[config.mk]
export PLATFORM = asap7
export DESIGN_NAME = fp_div_round_pack
export DESIGN_NICKNAME = d
export VERILOG_FILES = /design/src/rtl/fp32_pkg.sv /design/src/rtl/fp_rne_round.sv /design/src/rtl/fp_div_round_pack.sv
export SDC_FILE = /design/constraint.sdc
export NUM_CORES = 1
export LEC_CHECK = 0
export ABC_AREA = 1
export CORE_ASPECT_RATIO = 2
export CORE_UTILIZATION = 58
export CORNER = TC
export DETAILED_ROUTE_END_ITERATION = 8
export DONT_BUFFER_PORTS = 1
export PLACE_DENSITY = 0.76
export SLEW_MARGIN = 30
export SYNTH_ARGS = -nofsm -noshare
export SYNTH_HDL_FRONTEND = slang
export SYNTH_SLANG_ARGS = --single-unit
[constraint.sdc]
# times in ps, capacitances in fF
create_clock -name clk -period 428 [get_ports clk]
set_input_delay 85.6 -clock clk [delete_from_list [all_inputs] [get_ports clk]]
set_output_delay 85.6 -clock clk [all_outputs]
set_load 1 [all_outputs]
[src/rtl/fp32_pkg.sv]
// Shared binary32 definitions for the divider/multiplier output stages:
// class codes, exponent constants and the normalise-stage register bundle.
package fp32_pkg;

  typedef enum logic [1:0] {
    CLS_NORM = 2'b00,
    CLS_ZERO = 2'b01,
    CLS_INF  = 2'b10,
    CLS_NAN  = 2'b11
  } cls_e;

  localparam int          BIAS    = 127;
  localparam int          EXP_MAX = 2 * BIAS + 1;
  localparam logic [31:0] QNAN    = 32'h7FC0_0000;

  localparam int MANT_W = 24;
  // Internal exponent is kept wider than the input so that the -1 of
  // normalisation and the +1 of a rounding carry can never wrap.
  localparam int XW     = 16;

  typedef struct packed {
    logic                  valid;
    logic                  sign;
    cls_e                  cls;
    logic [MANT_W-1:0]     mant;
    logic                  g;
    logic                  s;
    logic signed [XW-1:0]  exp;
  } s1_t;

endpackage

[src/rtl/fp_rne_round.sv]
// Round-to-nearest-even on a 24-bit significand with guard/sticky bits;
// a carry out of the top bit is renormalised here.
module fp_rne_round
  import fp32_pkg::*;
(
  input  logic [MANT_W-1:0] mant,
  input  logic              g,
  input  logic              s,
  output logic [MANT_W-1:0] mant_r,
  output logic              carry,
  output logic              inexact
);

  logic            round_up;
  logic [MANT_W:0] sum;

  always_comb begin
    round_up = g & (s | mant[0]);
    sum      = {1'b0, mant} + {{MANT_W{1'b0}}, round_up};
    carry    = sum[MANT_W];
    mant_r   = carry ? sum[MANT_W:1] : sum[MANT_W-1:0];
    inexact  = g | s;
  end

endmodule

[src/rtl/fp_div_round_pack.sv]
// Divider output stage: normalise, round-to-nearest-even, overflow/underflow
// detection and binary32 packing over two stall-able pipeline stages.
module fp_div_round_pack
  import fp32_pkg::*;
#(
  parameter int EXP_W = 10,
  parameter int QUO_W = 26
) (
  input  logic                    clk,
  input  logic                    rst,
  input  logic                    en,
  input  logic                    in_valid,
  input  logic                    in_sign,
  input  logic signed [EXP_W-1:0] in_exp,
  input  logic [QUO_W-1:0]        in_quo,
  input  logic                    in_rem_nz,
  input  logic [1:0]              in_cls,
  output logic                    out_valid,
  output logic [31:0]             C,
  output logic                    out_ovf,
  output logic                    out_unf,
  output logic                    out_inx
);

  s1_t s1_d, s1_q;

  logic signed [XW-1:0] exp_ext;

  always_comb begin
    s1_d       = '0;
    exp_ext    = XW'(in_exp);
    s1_d.valid = in_valid;
    s1_d.sign  = in_sign;
    s1_d.cls   = cls_e'(in_cls);
    if (in_quo[QUO_W-1]) begin
      s1_d.mant = in_quo[QUO_W-1 -: MANT_W];
      s1_d.g    = in_quo[1];
      s1_d.s    = in_quo[0] | in_rem_nz;
      s1_d.exp  = exp_ext;
    end else begin
      s1_d.mant = in_quo[QUO_W-2 -: MANT_W];
      s1_d.g    = in_quo[0];
      s1_d.s    = in_rem_nz;
      s1_d.exp  = exp_ext - XW'(1);
    end
  end

  logic [MANT_W-1:0] mant_r;
  logic              carry;
  logic              inexact_raw;

  fp_rne_round u_round (
    .mant    (s1_q.mant),
    .g       (s1_q.g),
    .s       (s1_q.s),
    .mant_r  (mant_r),
    .carry   (carry),
    .inexact (inexact_raw)
  );

  logic signed [XW-1:0] inc;
  logic signed [XW-1:0] exp2;
  logic [31:0]          c_d;
  logic                 ovf_d, unf_d, inx_d;

  always_comb begin
    c_d   = '0;
    ovf_d = 1'b0;
    unf_d = 1'b0;
    inx_d = 1'b0;
    inc   = {{(XW-1){1'b0}}, carry};
    exp2  = s1_q.exp + inc;
    case (s1_q.cls)
      CLS_ZERO: c_d = {s1_q.sign, 31'h0};
      CLS_INF:  c_d = {s1_q.sign, 8'hFF, 23'h0};
      CLS_NAN:  c_d = QNAN;
      default: begin
        if (exp2 >= EXP_MAX) begin
          c_d   = {s1_q.sign, 8'hFF, 23'h0};
          ovf_d = 1'b1;
          inx_d = 1'b1;
        end else if (exp2 <= 0) begin
          // No subnormal output: anything below the normal range flushes.
          c_d   = {s1_q.sign, 31'h0};
          unf_d = 1'b1;
          inx_d = 1'b1;
        end else begin
          c_d   = {s1_q.sign, exp2[7:0], mant_r[22:0]};
          inx_d = inexact_raw;
        end
      end
    endcase
  end

  always_ff @(posedge clk) begin
    if (!rst) begin
      s1_q      <= '0;
      out_valid <= 1'b0;
      C         <= '0;
      out_ovf   <= 1'b0;
      out_unf   <= 1'b0;
      out_inx   <= 1'b0;
    end else if (en) begin
      s1_q      <= s1_d;
      out_valid <= s1_q.valid;
      if (s1_q.valid) begin
        C       <= c_d;
        out_ovf <= ovf_d;
        out_unf <= unf_d;
        out_inx <= inx_d;
      end
    end
  end

endmodule

[asap7_excerpts/config.mk]
# Some lines of asap7/config.mk
# A value set with ?= is a default, which the design's own settings replace.
export DONT_USE_CELLS          = *x1p*_ASAP7* *xp*_ASAP7*
export DONT_USE_CELLS          += SDF* ICG*
export IO_PLACER_H             ?= M4
export IO_PLACER_V             ?= M5
export MIN_ROUTING_LAYER       ?= M2
export MIN_CLK_ROUTING_LAYER   ?= M4
export MAX_ROUTING_LAYER       ?= M7
[asap7_excerpts/tech.lef]
# Some lines of asap7/lef/asap7_tech_1x_201209.lef
LAYER M1
  TYPE ROUTING ;
  DIRECTION VERTICAL ;
  PITCH 0.036 ;
  WIDTH 0.018 ;
END M1
LAYER M2
  TYPE ROUTING ;
  DIRECTION HORIZONTAL ;
  WIDTH 0.018 ;
  PITCH 0.045 0.036 ;
END M2
LAYER M3
  TYPE ROUTING ;
  DIRECTION VERTICAL ;
  PITCH 0.036 ;
  WIDTH 0.018 ;
END M3
LAYER M4
  TYPE ROUTING ;
  DIRECTION HORIZONTAL ;
  PITCH 0.048 ;
  WIDTH 0.024 ;
END M4
LAYER M5
  TYPE ROUTING ;
  DIRECTION VERTICAL ;
  PITCH 0.048 ;
  WIDTH 0.024 ;
END M5
LAYER M6
  TYPE ROUTING ;
  DIRECTION HORIZONTAL ;
  PITCH 0.064 ;
  WIDTH 0.032 ;
END M6
LAYER M7
  TYPE ROUTING ;
  DIRECTION VERTICAL ;
  PITCH 0.064 ;
  WIDTH 0.032 ;
  TYPE ROUTING ;
  DIRECTION VERTICAL ;
END M7
# Some lines of asap7/lef/asap7sc7p5t_28_R_1x_220121a.lef
SITE asap7sc7p5t
  CLASS CORE ;
  SIZE 0.054 BY 0.270 ;
END asap7sc7p5t
[asap7_excerpts/setRC.tcl]
# Some lines of asap7/setRC.tcl
# Resistance in kohm and capacitance in fF, per um of wire. Final timing uses extracted values instead.
set_layer_rc -layer M2 -resistance 4.62311E-02 -capacitance 1.84542E-01
set_layer_rc -layer M3 -resistance 3.63251E-02 -capacitance 1.53955E-01
set_layer_rc -layer M4 -resistance 2.03083E-02 -capacitance 1.89434E-01
set_layer_rc -layer M5 -resistance 1.93005E-02 -capacitance 1.71593E-01
set_layer_rc -layer M6 -resistance 1.18619E-02 -capacitance 1.76146E-01
set_layer_rc -layer M7 -resistance 1.25311E-02 -capacitance 1.47030E-01
set_wire_rc -signal -resistance 3.23151E-02 -capacitance 1.73323E-01
set_wire_rc -clock -resistance 5.13971E-02 -capacitance 1.44549E-01
[asap7_excerpts/cells.lib]
/* Parts of the Liberty data used for synthesis and timing (excerpt, values as in the source). It
   holds, for a selection of cell families, the type with the most instances after synthesis (run
   1). It also covers part of the worst setup path after synthesis (run 1). Some of that path's arcs
   have their delay table, with only the index points near the path's slews and loads. All files
   have the units and conditions of the first. Other cells, attributes and tables are omitted. */
/* asap7/lib/NLDM/asap7sc7p5t_AO_RVT_TT_nldm_211120.lib.gz */
library (asap7sc7p5t_AO_RVT_TT_nldm_211120) {
  delay_model : table_lookup;
  capacitive_load_unit (1,ff);
  leakage_power_unit : "1pW";
  time_unit : "1ps";
  voltage_unit : "1V";
  input_threshold_pct_fall : 50;
  input_threshold_pct_rise : 50;
  nom_temperature : 25;
  nom_voltage : 0.7;
  output_threshold_pct_fall : 50;
  output_threshold_pct_rise : 50;
  slew_lower_threshold_pct_fall : 10;
  slew_lower_threshold_pct_rise : 10;
  slew_upper_threshold_pct_fall : 90;
  slew_upper_threshold_pct_rise : 90;
  operating_conditions (PVT_0P7V_25C) {
    process : 1;
    temperature : 25;
    voltage : 0.7;
  }
  lu_table_template (delay_template_7x7_x1) {
    variable_1 : input_net_transition;
    variable_2 : total_output_net_capacitance;
  }
  cell (AO21x1_ASAP7_75t_R) {
    area : 0.08748;
    leakage_power () {
      value : 121.333;
    }
    pin (Y) {
      direction : output;
      function : "(A1 * A2) + (B)";
      max_capacitance : 46.08;
    }
    pin (A1) {
      direction : input;
      capacitance : 0.556025;
    }
    pin (A2) {
      direction : input;
      capacitance : 0.57002;
    }
    pin (B) {
      direction : input;
      capacitance : 0.570737;
    }
  }
  cell (AOI21x1_ASAP7_75t_R) {
    area : 0.11664;
    pin (Y) {
      direction : output;
      function : "(!A1 * !B) + (!A2 * !B)";
      max_capacitance : 23.04;
      timing () {
        related_pin : "A2";
        timing_sense : negative_unate;
        timing_type : combinational;
        cell_rise (delay_template_7x7_x1) {
          index_1 ("10, 20, 40");
          index_2 ("0.36, 0.72, 1.44");
          values ( \
            "10.205, 11.6247, 14.4887", \
            "12.4691, 14.1163, 17.1697", \
            "15.6743, 17.6764, 21.3561" \
          );
        }
      }
    }
    pin (A1) {
      direction : input;
      capacitance : 1.11252;
    }
    pin (A2) {
      direction : input;
      capacitance : 0.963289;
    }
    pin (B) {
      direction : input;
      capacitance : 1.13437;
    }
  }
}
/* asap7/lib/NLDM/asap7sc7p5t_INVBUF_RVT_TT_nldm_220122.lib.gz */
library (asap7sc7p5t_INVBUF_RVT_TT_nldm_211120) {
  lu_table_template (delay_template_7x7_x1) {
    variable_1 : input_net_transition;
    variable_2 : total_output_net_capacitance;
  }
  cell (BUFx12f_ASAP7_75t_R) {
    area : 0.26244;
    pin (Y) {
      direction : output;
      function : "A";
      max_capacitance : 368.64;
      timing () {
        related_pin : "A";
        timing_sense : positive_unate;
        timing_type : combinational;
        cell_rise (delay_template_7x7_x1) {
          index_1 ("40, 80");
          index_2 ("5.76, 11.52, 23.04");
          values ( \
            "25.062, 27.7024, 32.2982", \
            "31.7529, 34.5034, 39.1339" \
          );
        }
      }
    }
    pin (A) {
      direction : input;
      capacitance : 2.34288;
    }
  }
  cell (INVx1_ASAP7_75t_R) {
    area : 0.04374;
    leakage_power () {
      value : 51.1588;
    }
    pin (Y) {
      direction : output;
      function : "!A";
      max_capacitance : 46.08;
    }
    pin (A) {
      direction : input;
      capacitance : 0.619928;
    }
  }
}
/* asap7/lib/NLDM/asap7sc7p5t_OA_RVT_TT_nldm_211120.lib.gz */
library (asap7sc7p5t_OA_RVT_TT_nldm_211120) {
  lu_table_template (delay_template_7x7_x1) {
    variable_1 : input_net_transition;
    variable_2 : total_output_net_capacitance;
  }
  cell (OAI21x1_ASAP7_75t_R) {
    area : 0.11664;
    pin (Y) {
      direction : output;
      function : "(!A1 * !A2) + (!B)";
      max_capacitance : 46.08;
      timing () {
        related_pin : "A2";
        timing_sense : negative_unate;
        timing_type : combinational;
        cell_fall (delay_template_7x7_x1) {
          index_1 ("10, 20");
          index_2 ("5.76, 11.52");
          values ( \
            "23.6117, 39.9646", \
            "26.0543, 42.4635" \
          );
        }
      }
    }
    pin (A1) {
      direction : input;
      capacitance : 1.1124;
    }
    pin (A2) {
      direction : input;
      capacitance : 0.952497;
    }
    pin (B) {
      direction : input;
      capacitance : 1.25069;
    }
  }
}
/* asap7/lib/NLDM/asap7sc7p5t_SEQ_RVT_TT_nldm_220123.lib */
library (asap7sc7p5t_SEQ_RVT_TT_nldm_220123) {
  lu_table_template (delay_template_7x7) {
    variable_1 : input_net_transition;
    variable_2 : total_output_net_capacitance;
  }
  cell (DFFHQNx1_ASAP7_75t_R) {
    area : 0.2916;
    leakage_power () {
      value : 229.737;
    }
    pin (QN) {
      direction : output;
      function : "IQN";
      max_capacitance : 46.08;
      timing () {
        related_pin : "CLK";
        timing_sense : non_unate;
        timing_type : rising_edge;
        cell_rise (delay_template_7x7) {
          index_1 ("5, 10, 20");
          index_2 ("2.88, 5.76");
          values ( \
            "59.6949, 73.0025", \
            "61.4278, 74.7336", \
            "64.6866, 77.9935" \
          );
        }
      }
    }
    pin (CLK) {
      direction : input;
      capacitance : 0.474736;
    }
    pin (D) {
      direction : input;
      capacitance : 0.558822;
    }
    ff (IQN,IQNN) {
      clocked_on : "CLK";
      next_state : "!D";
    }
  }
}
/* asap7/lib/NLDM/asap7sc7p5t_SIMPLE_RVT_TT_nldm_211120.lib.gz */
library (asap7sc7p5t_SIMPLE_RVT_TT_nldm_211120) {
  lu_table_template (delay_template_7x7_x1) {
    variable_1 : input_net_transition;
    variable_2 : total_output_net_capacitance;
  }
  cell (NAND2x2_ASAP7_75t_R) {
    area : 0.1458;
    pin (Y) {
      direction : output;
      function : "(!A) + (!B)";
      max_capacitance : 92.16;
      timing () {
        related_pin : "A";
        timing_sense : negative_unate;
        timing_type : combinational;
        cell_rise (delay_template_7x7_x1) {
          index_1 ("10, 20, 40, 80");
          index_2 ("2.88, 5.76, 11.52");
          values ( \
            "14.9962, 20.89, 32.3737", \
            "18.69, 24.5359, 36.0475", \
            "25.2834, 32.0861, 43.7188", \
            "34.6813, 43.8463, 58.3173" \
          );
        }
      }
    }
    pin (A) {
      direction : input;
      capacitance : 1.92205;
    }
    pin (B) {
      direction : input;
      capacitance : 2.03952;
    }
  }
  cell (NOR3x2_ASAP7_75t_R) {
    area : 0.2916;
    pin (Y) {
      direction : output;
      function : "(!A * !B * !C)";
      max_capacitance : 92.16;
      timing () {
        related_pin : "B";
        timing_sense : negative_unate;
        timing_type : combinational;
        cell_fall (delay_template_7x7_x1) {
          index_1 ("20, 40, 80");
          index_2 ("2.88, 5.76");
          values ( \
            "18.2347, 23.1559", \
            "24.1255, 30.0652", \
            "32.4881, 40.3157" \
          );
        }
      }
    }
    pin (A) {
      direction : input;
      capacitance : 2.66285;
    }
    pin (B) {
      direction : input;
      capacitance : 2.60414;
    }
    pin (C) {
      direction : input;
      capacitance : 2.40228;
    }
  }
}
* Word level (Yosys, flattened, before mapping)
Index checks and enable logic that the tools add are counted.
** Operators by class
- Add/sub/neg operators :: 3
- $mul :: 0
- Div/mod/pow operators :: 0
- $lt $le $gt $ge :: 2
- Eq/ne operators :: 3
- Shifts and indexed selects :: 0
- Mux-type cells :: 13
- Bitwise operators :: 4
- Reduce and logical (&&, ||, !) cells :: 2
** Operators with widths (number)
- case mux 32 bit (3 select lines) :: 1
- two-way mux 31 bit :: 2
- two-way mux 42 bit :: 1
- adder 24 x 1 -> 25 bit :: 1
- two-way mux 23 bit :: 1
- adder 16 x 2 -> 16 bit :: 1
- >= comparator 16 x 9 -> 1 bit (second input constant) :: 1
- less-or-equal comparator 16 x 1 -> 1 bit (second input constant) :: 1
- subtractor 10 x 2 -> 11 bit (second input constant) :: 1
- two-way mux 1 bit :: 8
- == test 2 bit (second input constant) :: 2
- bitwise OR 1 bit :: 3
- OR reduction 3 bit :: 1
- == test 2 x 1 -> 1 bit (second input constant) :: 1
- AND reduction 2 bit :: 1
- bitwise AND 1 bit :: 1
** Word-level totals
- Register bits after elaboration :: 82
- Latch bits :: 0
- RAM bits :: 0
- ROM bits :: 0
- Input bits :: 44
- Output and inout bits :: 36
- Word-level logic and storage cells :: 39
- Memories :: 0

* Logic depth before layout (Yosys ltp)
Gate-level depths: netlist (run 1).
- Depth after elaboration :: 8
- Gate-level depth with buffers :: 17
- Gate-level depth less buffers :: 16

* Hierarchy
Synthesis (run 1) repeated with hierarchy kept, for this count alone.
** Unflattened totals
- Cells, all modules :: 697
- Area total of the unflattened synthesis :: 80.904 um2
** By module, submodules not included
- fp_div_round_pack :: times used 1, cells each 583, area an instance 68.847 um2, sequential area each 22.453 um2
- fp_rne_round :: times used 1, cells each 114, area an instance 12.058 um2, sequential area each 0.000 um2

* Worst setup path before layout (run 1)
OpenSTA, ideal clock, no wires.
- Kind :: flip-flop to flip-flop
- Start :: reg s1_q[17] (netlist name)
- End :: reg C[14]
- Setup time :: 21.5 ps
- Arrival time :: 409.5 ps
- Data required time :: 406.5 ps
- Setup slack :: -3.0 ps
- Stages on the path, launching flop included :: 17
- Path buffers :: 2
- Clock period less this slack :: 431.0 ps
- Path through :: DFFHQNx1 -> NOR2x2 -> NAND2x2 -> NOR2x2 -> NAND2x2 -> NOR3x2 -> BUFx6f -> NAND2x2 -> NAND2x1 -> NAND2x1 -> NOR2x1 -> NAND2x1 -> OAI21x1 -> NOR2x2 -> BUFx12f -> NAND3x1 -> AOI21x1
** Between the ends
- Cells in the longest elaborated chain, start to end :: 7
- Elaborated cells on any way between the ends :: 9
- Those cells by class :: 2 x add/sub; 2 x order compare; 4 x mux; 1 x bitwise
** Ends and longest elaborated chain
- start, declared :: line fp_div_round_pack.sv:25 : s1_t s1_d, s1_q;
- start signal, assigned :: line fp_div_round_pack.sv:97 : s1_q <= '0;
- start signal, assigned :: line fp_div_round_pack.sv:104 : s1_q <= s1_d;
- bitwise AND 1 bit * :: line fp_rne_round.sv:18 : round_up = g & (s | mant[0]);
- adder 24 x 1 -> 25 bit * :: line fp_rne_round.sv:19 : sum = {1'b0, mant} + {{MANT_W{1'b0}}, round_up};
- adder 16 x 2 -> 16 bit :: line fp_div_round_pack.sv:72 : exp2 = s1_q.exp + inc;
- less-or-equal comparator 16 x 1 -> 1 bit :: line fp_div_round_pack.sv:82 : end else if (exp2 <= 0) begin
- two-way mux 31 bit :: line fp_div_round_pack.sv:82
- two-way mux 31 bit * :: line fp_div_round_pack.sv:78 : if (exp2 >= EXP_MAX) begin
- case mux 32 bit (3 select lines) * :: line fp_div_round_pack.sv:73 : case (s1_q.cls)
- end signal, assigned :: line fp_div_round_pack.sv:99 : C <= '0;
- end signal, assigned :: line fp_div_round_pack.sv:107 : C <= c_d;
- end, declared :: line fp_div_round_pack.sv:19 : output logic [31:0] C,
Every way passes the cells marked *; elsewhere a longest branch is shown, timed or not.
A chain may end at the register's enable or synchronous reset.

* Worst setup path in the final report (run 1)
- Start :: reg s1_q[18] (netlist name)
- End :: reg C[12]
** Between the ends
- Cells in the longest elaborated chain, start to end :: 8
- Elaborated cells on any way between the ends :: 10
- Those cells by class :: 2 x add/sub; 2 x order compare; 4 x mux; 2 x bitwise
** Ends and longest elaborated chain (line)
- bitwise OR 1 bit :: fp_rne_round.sv:18
- bitwise AND 1 bit :: fp_rne_round.sv:18
- adder 24 x 1 -> 25 bit * :: fp_rne_round.sv:19
- adder 16 x 2 -> 16 bit :: fp_div_round_pack.sv:72
- less-or-equal comparator 16 x 1 -> 1 bit :: fp_div_round_pack.sv:82
- two-way mux 31 bit :: fp_div_round_pack.sv:82
- two-way mux 31 bit * :: fp_div_round_pack.sv:78
- case mux 32 bit (3 select lines) * :: fp_div_round_pack.sv:73
Marked as above.

* Cells and area after synthesis (run 1), for the excerpt's cell types
** Cells by type
- INVx1 :: number 96, total area 4.199 um2
- DFFHQNx1 :: number 77, total area 22.453 um2
- AO21x1 :: number 75, total area 6.561 um2
- AOI21x1 :: number 44, total area 5.132 um2
- OAI21x1 :: number 11, total area 1.283 um2
- NAND2x2 :: number 6, total area 0.875 um2
- BUFx12f :: number 2, total area 0.525 um2
- NOR3x2 :: number 1, total area 0.292 um2
- other types (20) :: number 292, total area 30.341 um2
- all cells :: number 604, total area 71.661 um2

* Cell delays on the worst setup path before layout (run 1)
OpenSTA, ideal clock, no wires.
** Launch
- Kind :: flip-flop to flip-flop
- Clock arrival at the launching flip-flop :: 0.0 ps
** Arcs
- DFFHQNx1 :: pins CLK->QN, edges rise->rise, input transition 0.0 ps, output load 4.43 fF, arc delay 65.1 ps
- NOR2x2 :: pins A->Y, edges rise->fall, input transition 49.8 ps, output load 4.76 fF, arc delay 28.1 ps
- NAND2x2 :: pins A->Y, edges fall->rise, input transition 30.0 ps, output load 2.89 fF, arc delay 22.0 ps
- NOR2x2 :: pins B->Y, edges rise->fall, input transition 23.9 ps, output load 5.77 fF, arc delay 21.3 ps
- NAND2x2 :: pins B->Y, edges fall->rise, input transition 31.2 ps, output load 7.43 fF, arc delay 30.3 ps
- NOR3x2 :: pins B->Y, edges rise->fall, input transition 39.9 ps, output load 3.49 fF, arc delay 25.3 ps
- BUFx6f :: pins A->Y, edges fall->fall, input transition 27.6 ps, output load 13.61 fF, arc delay 30.8 ps
- NAND2x2 :: pins B->Y, edges fall->rise, input transition 20.4 ps, output load 2.65 fF, arc delay 16.5 ps
- NAND2x1 :: pins A->Y, edges rise->fall, input transition 26.6 ps, output load 1.51 fF, arc delay 14.4 ps
- NAND2x1 :: pins A->Y, edges fall->rise, input transition 18.3 ps, output load 1.02 fF, arc delay 16.4 ps
- NOR2x1 :: pins B->Y, edges rise->fall, input transition 17.7 ps, output load 0.95 fF, arc delay 12.0 ps
- NAND2x1 :: pins A->Y, edges fall->rise, input transition 15.3 ps, output load 0.95 fF, arc delay 15.0 ps
- OAI21x1 :: pins A2->Y, edges rise->fall, input transition 16.6 ps, output load 6.72 fF, arc delay 27.9 ps
- NOR2x2 :: pins B->Y, edges fall->rise, input transition 46.3 ps, output load 7.27 fF, arc delay 32.5 ps
- BUFx12f :: pins A->Y, edges rise->rise, input transition 42.9 ps, output load 12.92 fF, arc delay 28.8 ps
- NAND3x1 :: pins A->Y, edges rise->fall, input transition 16.1 ps, output load 0.96 fF, arc delay 10.6 ps
- AOI21x1 :: pins A2->Y, edges fall->rise, input transition 16.1 ps, output load 0.56 fF, arc delay 12.4 ps
** At the end point
- Arrival time :: 409.5 ps
- Data required time :: 406.5 ps
- Setup slack :: -3.0 ps

==> impl_metrics.env, run 1 <==
export IMPL_wl_m4_um=99
export IMPL_cts_path_max_buffers=2
export IMPL_die_area_sq_um=175
export IMPL_seqCellArea_sq_um=22.5
export IMPL_p_int_uw=354
export IMPL_power_density_nw_per_um2=6390
export IMPL_p_clk_share_pct=31.2
export IMPL_whs_ps=15.4
export IMPL_final_layout_size_suffix_gt1_share_pct=28.3
export IMPL_setup_worst_path_class="flop to flop"
export IMPL_synth_avg_cell_area_sq_um=0.119
export IMPL_htree_num_levels=3
export IMPL_fill_cells=696
export IMPL_holdCritPathClass="input pin to flop"
export IMPL_wl_m3_um=656
export IMPL_status="completed"
export IMPL_setup_violations_final=0
export IMPL_hold_violations=0
export IMPL_layout_commonest_cell="INVx1"
export IMPL_synth_ff_type="DFFHQNx1"
export IMPL_r2r_start="s1_q[18]$_SDFFE_PN0P_"
export IMPL_fin_crit_ps=411
export IMPL_synth_fp_nets=648
export IMPL_crit_arrival_ps=461
export IMPL_core_area_sq_um=121
export IMPL_cap_viol_max_count=0
export IMPL_multiInputGateArea_sq_um=42.1
export IMPL_insertedDiodeCount=0
export IMPL_gp_congestion=0.545
export IMPL_initial_core_util_pct=59.5
export IMPL_cp_required_ps=478
export IMPL_max_vdd_ir_drop_uv=2080
export IMPL_r2r_setup_slack_ps=17
export IMPL_place_hpwl_mm=1.01
export IMPL_hp_start="en"
export IMPL_cts_buffers=9
export IMPL_root_buffer="BUFx4"
export IMPL_crit_slowest_cell="DFFHQNx1"
export IMPL_power_total_uw=491
export IMPL_drc_errors=0
export IMPL_synth_yosys_seq_area_share_pct=31.3
export IMPL_stdcell_count=729
export IMPL_fin_crit_sh_pct=96.0
export IMPL_relSlewSlack_pct=48.4
export IMPL_area_growth_syn_to_layout_pct=7.26
export IMPL_die_w_um=9.86
export IMPL_antenna_left=0
export IMPL_fin_nets=654
export IMPL_synth_ff_latch_count=77
export IMPL_tritoncts="done"
export IMPL_m2Wirelength_um=461
export IMPL_critPathMostFrequentCell="NOR2x2"
export IMPL_layout_common_cells="INVx1 (94), DFFHQNx1 (77), AO21x1 (75)"
export IMPL_cts_hold_buf=0
export IMPL_num_rows=57
export IMPL_final_util_pct=63.8
export IMPL_cp_max_fo=14
export IMPL_synth_distinct_cells=28
export IMPL_chipHeight_um=17.7
export IMPL_grt_overflow=0
export IMPL_drv_slew=0
export IMPL_skew_ps=4.13
export IMPL_ioPinCount=80
export IMPL_drt_first_pass_iters=3
export IMPL_clk_pin_slew_ps=23
export IMPL_seqPwrFrac_pct=48.1
export IMPL_grt_max_degree=53
export IMPL_cts_sinks=77
export IMPL_grt_pass1_wl_mm=2.06
export IMPL_syn_area_sq_um=71.7
export IMPL_drt_wl_total_mm=1.27
export IMPL_slowest_delay_ps=65
export IMPL_vias=4653
export IMPL_yosys_warnings=1
export IMPL_crit_start="s1_q[18]$_SDFFE_PN0P_"
export IMPL_syn_inst=604
export IMPL_port_buffers=0
export IMPL_cellLeakagePower_uw=0.0627
export IMPL_endpoint_kind="flop"
export IMPL_fmax_mhz=2430
export IMPL_critPathLaunchType="flop"
export IMPL_switchingPower_uw=136
export IMPL_worstMarginPinSlew_ps=165
export IMPL_via_per_inst=6.38
export IMPL_grt_pass1_vias=4504
export IMPL_clk_latency_ps=64
export IMPL_pwr_share_comb_pct=20.7
export IMPL_drtIter0Drc=102
export IMPL_placed_cells=704
export IMPL_grtUsageTotal_pct=9.00
export IMPL_placed_area_sq_um=73.8
export IMPL_async_reset_ff_share_pct=0
export IMPL_swShare_pct=27.8
export IMPL_finalInstanceArea_sq_um=76.9
export IMPL_post_drt_wl_per_cell_um=1.74
export IMPL_crit_chain="NOR2x2 -> NAND2x2 -> NOR2x2 -> NAND2x2 -> NOR3x2 -> BUFx6f -> NOR2x1 -> AOI21x1 -> NAND2x1 -> NOR2x1 -> NAND2x1 -> OAI21x1 -> NOR2x2 -> BUFx12f -> NAND3x1 -> AOI21x1"
-- flip-flops by register name, summed over array words and instances, names as in the netlist --
name and count:
C 32, out_valid 1, s1_q 41, out_inx 1
out_unf 1, out_ovf 1
-- metal layers --
metal	track usage [%]	vias to the layer above	share of wire (%)
M7	0	-	0
M6	0	0	0
M5	3.04	0	3.9
M4	3.13	41	7.8
M3	19.4	184	52
M2	18.0	2465	36
M1	-	1963	-
-- synth_stat cells, drive strengths merged (2+ instances only) --
master / count / area (sq um)
OA21: 49 / 5.00
BUF: 33 / 2.92
AO21: 75 / 6.56
AND2: 32 / 2.80
NOR2: 47 / 4.34
NAND2: 52 / 4.90
OAI21: 11 / 1.28
INV: 96 / 4.20
XOR2: 19 / 3.06
DFFHQN: 77 / 22.5
NAND3: 22 / 3.66
AOI221: 3 / 0.612
AND3: 14 / 1.22
OA211: 14 / 1.63
XNOR2: 2 / 0.321
AOI21: 44 / 5.13
OR3: 10 / 0.875
-- critical path, delay by kind of cell, from the launching register on --
family                 cells  cell delay, ps
AO/OA/AOI/OAI              3              48
buffers and inverters      2              60
flip-flops                 1              65
AND/OR/NAND/NOR           11             216
-- stage by stage --
step	setup TNS (ps)	worst slack [ps]
5_1_grt	-0.718	-0.718
6_report	0	17.2
4_1_cts	0	1.50
2_1_floorplan	0	0.000833
3_5_place_dp	-16.0	-3.52
3_3_place_gp	0	4.45
-- power groups by stage --
stage          registers [uW]  logic, uW  clock network, uW
4_1_cts                   236       99.1                153
2_1_floorplan             244       96.1                  0
5_1_grt                   237        107                160
3_5_place_dp              245       98.0                  0
6_report                  236        102                153
3_3_place_gp              245       97.1                  0
-- timing repair --
action / in CTS / in global routing
resized for setup: 0 / 8
endpoints found under the hold margin: 0 / 0
setup endpoints to repair: 13 / 32
setup buffers: 2 / 7
pin swaps: 0 / 12
-- final cells by class --
class	count	area share [%]
Multi-Input combinational cell	398	54.8
Sequential cell	77	29.2
Inverter	96	5.50
Tap cell	114	4.32
Timing Repair Buffer	28	3.64
Clock buffer	15	2.45
Clock inverter	1	0.0948
-- path summary, 6_finish.rpt --
| path | to | depth (start not counted) |
|---|---|---|
| setup / recovery | C[12]$_SDFFE_PN0P_ | 16 |
| hold / removal | s1_q[6]$_SDFFE_PN0P_ | 1 |
| setup reg to reg | C[12]$_SDFFE_PN0P_ | 16 |
| hold reg to reg | C[7]$_SDFFE_PN0P_ | 2 |
-- cell families (layout without fill, tap and decap cells) --
family	after synthesis	in the layout	share of synthesized area, %
buf+inv	129	140	9.93
flops	77	77	31.3
xor+xnor	21	21	4.72
simple gates	179	179	25.4
compound gates	198	198	28.6
No activity file was read; power rests on OpenSTA's default activity.
==> run 2, diff against run 1 <==
--- a/config.mk
+++ b/config.mk
@@ -7,11 +7,12 @@
 export LEC_CHECK = 0
 export ABC_AREA = 1
 export CORE_ASPECT_RATIO = 2
-export CORE_UTILIZATION = 58
+export CORE_UTILIZATION = 48
 export CORNER = TC
 export DETAILED_ROUTE_END_ITERATION = 8
 export DONT_BUFFER_PORTS = 1
-export PLACE_DENSITY = 0.76
+export PLACE_DENSITY = 0.65
+export RECOVER_POWER = 100
 export SLEW_MARGIN = 30
 export SYNTH_ARGS = -nofsm -noshare
 export SYNTH_HDL_FRONTEND = slang
==> impl_metrics.env, run 2 (synthesized netlist as in run 1, its figures left out) <==
export IMPL_grt_pass1_wl_mm=2.11
export IMPL_rsz0062_at_grt="no"
export IMPL_m2Wirelength_um=473
export IMPL_clk_pin_slew_ps=24
export IMPL_final_util_pct=52.9
export IMPL_status="completed"
export IMPL_fmax_mhz=2440
export IMPL_core_area_sq_um=146
export IMPL_cts_buffers=9
export IMPL_critPathLaunchType="flop"
export IMPL_post_drt_wl_per_cell_um=1.75
export IMPL_initial_core_util_pct=49.1
export IMPL_placed_area_sq_um=74.6
export IMPL_grtUsageTotal_pct=8.03
export IMPL_antenna_left=0
export IMPL_wl_m3_um=653
export IMPL_r2r_setup_slack_ps=17
export IMPL_num_rows=63
export IMPL_cp_required_ps=484
export IMPL_crit_start="s1_q[18]$_SDFFE_PN0P_"
export IMPL_pwr_share_comb_pct=20.0
export IMPL_ioPinCount=80
export IMPL_fill_cells=845
export IMPL_cap_viol_max_count=0
export IMPL_cellLeakagePower_uw=0.0628
export IMPL_die_area_sq_um=205
export IMPL_worst_r2r_cell_count=17
export IMPL_fin_nets=654
export IMPL_hp_start="en"
export IMPL_drv_slew=0
export IMPL_port_buffers=0
export IMPL_grt_max_degree=53
export IMPL_root_buffer="BUFx4"
export IMPL_power_density_nw_per_um2=6580
export IMPL_drt_wl_total_mm=1.29
export IMPL_cts_hold_buf=0
export IMPL_reg_top3="s1_q x41, C x32"
export IMPL_chipHeight_um=19.3
export IMPL_drtIter0Drc=29
export IMPL_drc_errors=0
export IMPL_switchingPower_uw=136
export IMPL_gp_congestion=0.549
export IMPL_place_hpwl_mm=1.03
export IMPL_layout_common_cells="INVx1 (96), DFFHQNx1 (77), AO21x1 (75)"
export IMPL_crit_arrival_ps=467
export IMPL_holdCritPathClass="input pin to flop"
export IMPL_htree_num_levels=3
export IMPL_via_per_inst=6.26
export IMPL_routed_top_layer="M5"
export IMPL_clk_latency_ps=64
export IMPL_drt_first_pass_iters=3
export IMPL_fin_crit_ps=411
export IMPL_cts_path_max_buffers=2
export IMPL_fin_crit_sh_pct=95.9
export IMPL_seqPwrFrac_pct=46.4
export IMPL_vias=4627
export IMPL_die_w_um=10.6
export IMPL_layout_commonest_cell="INVx1"
export IMPL_setup_worst_path_class="flop to flop"
export IMPL_multiInputGateArea_sq_um=42.1
export IMPL_final_layout_size_suffix_gt1_share_pct=27.7
export IMPL_hold_violations=0
export IMPL_grt_pass1_vias=4541
export IMPL_grt_overflow=0
export IMPL_finalInstanceArea_sq_um=77.3
export IMPL_cp_endpoint="C[13]$_SDFFE_PN0P_"
export IMPL_regMostFlops="s1_q"
export IMPL_skew_ps=4.76
export IMPL_setup_violations_final=0
export IMPL_largest_reg_flops=41
export IMPL_cp_max_fo=17
export IMPL_p_int_uw=373
export IMPL_swShare_pct=26.7
export IMPL_p_clk_share_pct=33.7
export IMPL_tritoncts="done"
export IMPL_relSlewSlack_pct=28.8
export IMPL_wl_m4_um=108
export IMPL_reg2reg_to="C[13]$_SDFFE_PN0P_"
export IMPL_endpoint_kind="flop"
export IMPL_r2r_start="s1_q[18]$_SDFFE_PN0P_"
export IMPL_cts_sinks=77
export IMPL_insertedDiodeCount=0
export IMPL_seqCellArea_sq_um=22.5
export IMPL_max_vdd_ir_drop_uv=2880
export IMPL_worstMarginPinSlew_ps=228
export IMPL_area_growth_syn_to_layout_pct=7.87
export IMPL_tns_ps=0
[run 2: cell count changes in the layout (fill, tap and decap cells not counted), sizes merged]
cell	delta
BUF	-2
[run 2: critical path, cell delays in order, from the launching register on]
cell	delay (ps)
DFFHQNx1	66
NOR2x2	21
NAND2x2	19
NOR2x2	19
NAND2x2	22
BUFx4f	26
NOR2x2	16
NAND2x2	25
OAI21x1	20
NAND2x1	23
NAND2x1	13
NOR2x1	13
NAND2x1	11
OAI21x1	21
NOR2x2	21
BUFx12f	27
NAND3x1	19
AOI21x1	13
[run 2: per-stage QoR]
| step | instances | total power [uW] | hold slack, ps | setup WS (ps) |
|---|---|---|---|---|
| global placement | 720 | 344 | 66.1 | 12.5 |
| CTS | 735 | 510 | 14.8 | 6.87 |
| finish | 739 | 509 | 17.7 | 17.5 |
| global route | 739 | 524 | 11.7 | 1.64 |
| detailed placement | 720 | 344 | 66.4 | 5.41 |
| floorplan | 604 | 341 | 63.0 | 0.000833 |
[run 2: worst min path at each step]
stage                           end  slack (ps)  cells after the start
4_1_cts        s1_q[4]$_SDFFE_PN0P_          15                      1
2_1_floorplan  s1_q[5]$_SDFFE_PN0P_          63                      1
5_1_grt        s1_q[4]$_SDFFE_PN0P_          12                      1
3_3_place_gp     C[20]$_SDFFE_PN0P_          66                      2
3_5_place_dp      C[1]$_SDFFE_PN0P_          66                      2
6_report       s1_q[4]$_SDFFE_PN0P_          18                      1
[run 2: per-layer routing]
layer | GRT usage (%) | up-vias
M1 | - | 1961
M2 | 16.5 | 2437
M3 | 16.8 | 189
M4 | 2.78 | 40
M5 | 3.02 | 0
M6 | 0 | 0
M7 | 0 | -
[run 2: area by class of cell]
class,count,share of cell area (%)
multi-input cells,398,54.5
flip-flops and latches,77,29.0
inverters,96,5.43
well taps,126,4.75
repair buffers,28,3.47
clock buffers,13,2.73
clock inverters,1,0.0943
[run 2: what timing repair did]
item                                    4_1_cts  5_1_grt
endpoints found under the setup margin        3       25
resized for setup                             0        4
pin swaps                                     0       10
setup buffers                                 1        4
[run 2: power by group through the flow]
stage	clock [uW]	sequential, uW	combinational [uW]
final	171	236	102
after floorplan	0	244	96.1
after CTS	174	236	100
after detailed placement	0	245	99.6
after global routing	180	237	107
after global placement	0	244	99.1
==> run 3, diff against run 2 <==
--- a/config.mk
+++ b/config.mk
@@ -6,11 +6,13 @@
 export NUM_CORES = 1
 export LEC_CHECK = 0
 export ABC_AREA = 1
+export CAP_MARGIN = 5
 export CORE_ASPECT_RATIO = 2
 export CORE_UTILIZATION = 48
 export CORNER = TC
 export DETAILED_ROUTE_END_ITERATION = 8
 export DONT_BUFFER_PORTS = 1
+export MAX_ROUTING_LAYER = M5
 export PLACE_DENSITY = 0.65
 export RECOVER_POWER = 100
 export SLEW_MARGIN = 30
==> impl_metrics.env, run 3 (synthesized netlist as in run 1, its figures left out) <==
export IMPL_status="completed"
export IMPL_insertedDiodeCount=0
export IMPL_root_buffer="BUFx4"
export IMPL_cellLeakagePower_uw=0.0613
export IMPL_holdCritPathClass="input pin to flop"
export IMPL_wl_m3_um=638
export IMPL_fin_crit_ps=414
export IMPL_reg2reg_to="C[12]$_SDFFE_PN0P_"
export IMPL_grt_pass1_wl_mm=2.12
export IMPL_cap_viol_max_count=0
export IMPL_cp_required_ps=486
export IMPL_htree_num_levels=3
export IMPL_die_w_um=10.6
export IMPL_placed_area_sq_um=74.4
export IMPL_grtUsageTotal_pct=10.4
export IMPL_reg_top3="s1_q x41, C x32"
export IMPL_chipHeight_um=19.3
export IMPL_m2Wirelength_um=483
export IMPL_endpoint_kind="flop"
export IMPL_setup_violations_final=0
export IMPL_regMostFlops="s1_q"
export IMPL_gp_congestion=0.597
export IMPL_finalInstanceArea_sq_um=76.5
export IMPL_final_layout_size_suffix_gt1_share_pct=27.4
export IMPL_r2r_setup_slack_ps=14
export IMPL_holdPathEnd="s1_q[4]$_SDFFE_PN0P_"
export IMPL_tritoncts="done"
export IMPL_drt_first_pass_iters=3
export IMPL_stdcell_count=736
export IMPL_port_buffers=0
export IMPL_hp_start="en"
export IMPL_cp_max_fo=13
export IMPL_largest_reg_flops=41
export IMPL_worstMarginPinSlew_ps=223
export IMPL_crit_arrival_ps=472
export IMPL_place_hpwl_mm=1.03
export IMPL_fin_crit_sh_pct=96.8
export IMPL_fin_nets=650
export IMPL_initial_core_util_pct=49.1
export IMPL_grt_overflow=0
export IMPL_clk_pin_slew_ps=23
export IMPL_core_area_sq_um=146
export IMPL_r2r_start="s1_q[18]$_SDFFE_PN0P_"
export IMPL_layout_common_cells="INVx1 (96), DFFHQNx1 (77), AO21x1 (75)"
export IMPL_power_density_nw_per_um2=6320
export IMPL_layout_commonest_cell="INVx1"
export IMPL_drt_wl_total_mm=1.28
export IMPL_max_vdd_ir_drop_uv=1890
export IMPL_hold_violations=0
export IMPL_tns_ps=0
export IMPL_die_area_sq_um=205
export IMPL_setup_worst_path_class="flop to flop"
export IMPL_area_growth_syn_to_layout_pct=6.73
export IMPL_rsz0062_at_grt="no"
export IMPL_place_ws_ps=6.09
export IMPL_via_per_inst=6.22
export IMPL_placed_cells=718
export IMPL_ioPinCount=80
export IMPL_num_rows=63
export IMPL_skew_ps=3.59
export IMPL_clk_latency_ps=63
export IMPL_cts_path_max_buffers=2
export IMPL_grt_max_degree=53
export IMPL_wl_m4_um=92
export IMPL_drc_errors=0
export IMPL_fmax_mhz=2410
export IMPL_relSlewSlack_pct=30.2
export IMPL_holdPathStages=1
export IMPL_critPathLaunchType="flop"
export IMPL_antenna_left=0
export IMPL_cts_hold_buf=0
export IMPL_vias=4577
export IMPL_worst_r2r_cell_count=17
export IMPL_worst_slack_ps=13.6
export IMPL_fill_cells=861
export IMPL_post_drt_wl_per_cell_um=1.74
export IMPL_cts_buffers=9
export IMPL_whs_ps=17.7
export IMPL_drtIter0Drc=44
export IMPL_cts_sinks=77
export IMPL_drv_slew=0
export IMPL_grt_pass1_vias=4539
export IMPL_routed_top_layer="M5"
run 3: cell count changes in the layout (fill, tap and decap cells not counted), sizes merged:
cell,change
BUF,-4
INV,+1
run 3: worst max-delay path by stage:
stage | startpoint | endpoint | slack, ps | cells past startpoint
after global placement | s1_q[18]$_SDFFE_PN0P_ | C[18]$_SDFFE_PN0P_ | 16 | 17
final | s1_q[18]$_SDFFE_PN0P_ | C[12]$_SDFFE_PN0P_ | 14 | 17
after global routing | s1_q[26]$_SDFFE_PN0P_ | C[3]$_SDFFE_PN0P_ | 0.3 | 17
after CTS | s1_q[18]$_SDFFE_PN0P_ | C[20]$_SDFFE_PN0P_ | 0.4 | 17
after detailed placement | s1_q[18]$_SDFFE_PN0P_ | C[18]$_SDFFE_PN0P_ | 6 | 17
after floorplan | s1_q[17]$_SDFFE_PN0P_ | C[14]$_SDFFE_PN0P_ | 0.0008 | 16
run 3: timing repair:
action	in CTS	in global routing
endpoints found under the setup margin	0	31
setup buffers	0	3
gates resized for setup	0	2
run 3: layer usage:
| layer | vias up | GRT usage, % |
|---|---|---|
| M7 | - | - |
| M6 | 0 | - |
| M5 | 0 | 3.48 |
| M4 | 44 | 2.70 |
| M3 | 164 | 16.7 |
| M2 | 2415 | 16.1 |
| M1 | 1954 | - |
run 3: critical path, stage by stage (launching register included):
cell,delay [ps]
DFFHQNx1,67
NOR2x2,21
NAND2x2,19
NOR2x2,17
NAND2x2,20
BUFx3,27
NOR2x2,18
NAND2x2,26
OAI21x1,22
NAND2x1,23
NAND2x1,14
NOR2x1,13
NAND2x1,11
OAI21x1,20
NOR2x2,18
BUFx6f,27
NAND3x1,22
AOI21x1,13
run 3: layout make-up:
cell class | count | area [sq um] | area share, %
clock buffer | 13 | 1.71 | 2.23
clock inverter | 2 | 0.146 | 0.191
inverter | 96 | 4.20 | 5.49
multi-input combinational | 398 | 42.1 | 55.1
sequential | 77 | 22.5 | 29.4
tap | 126 | 3.67 | 4.80
timing repair buffer | 24 | 2.20 | 2.88
run 3: through the flow:
stage	power [uW]	util [%]
2_1_floorplan	341	-
3_3_place_gp	343	50.9
3_5_place_dp	344	50.9
4_1_cts	485	52.2
5_1_grt	497	52.4
6_report	483	52.4
run 3: power by group:
group          leakage (uW)  total [uW]  switching (uW)  internal, uW
logic                0.0417        99.2            53.6          45.5
clock network       0.00235         148            72.7          75.6
registers            0.0173         236            9.46           227
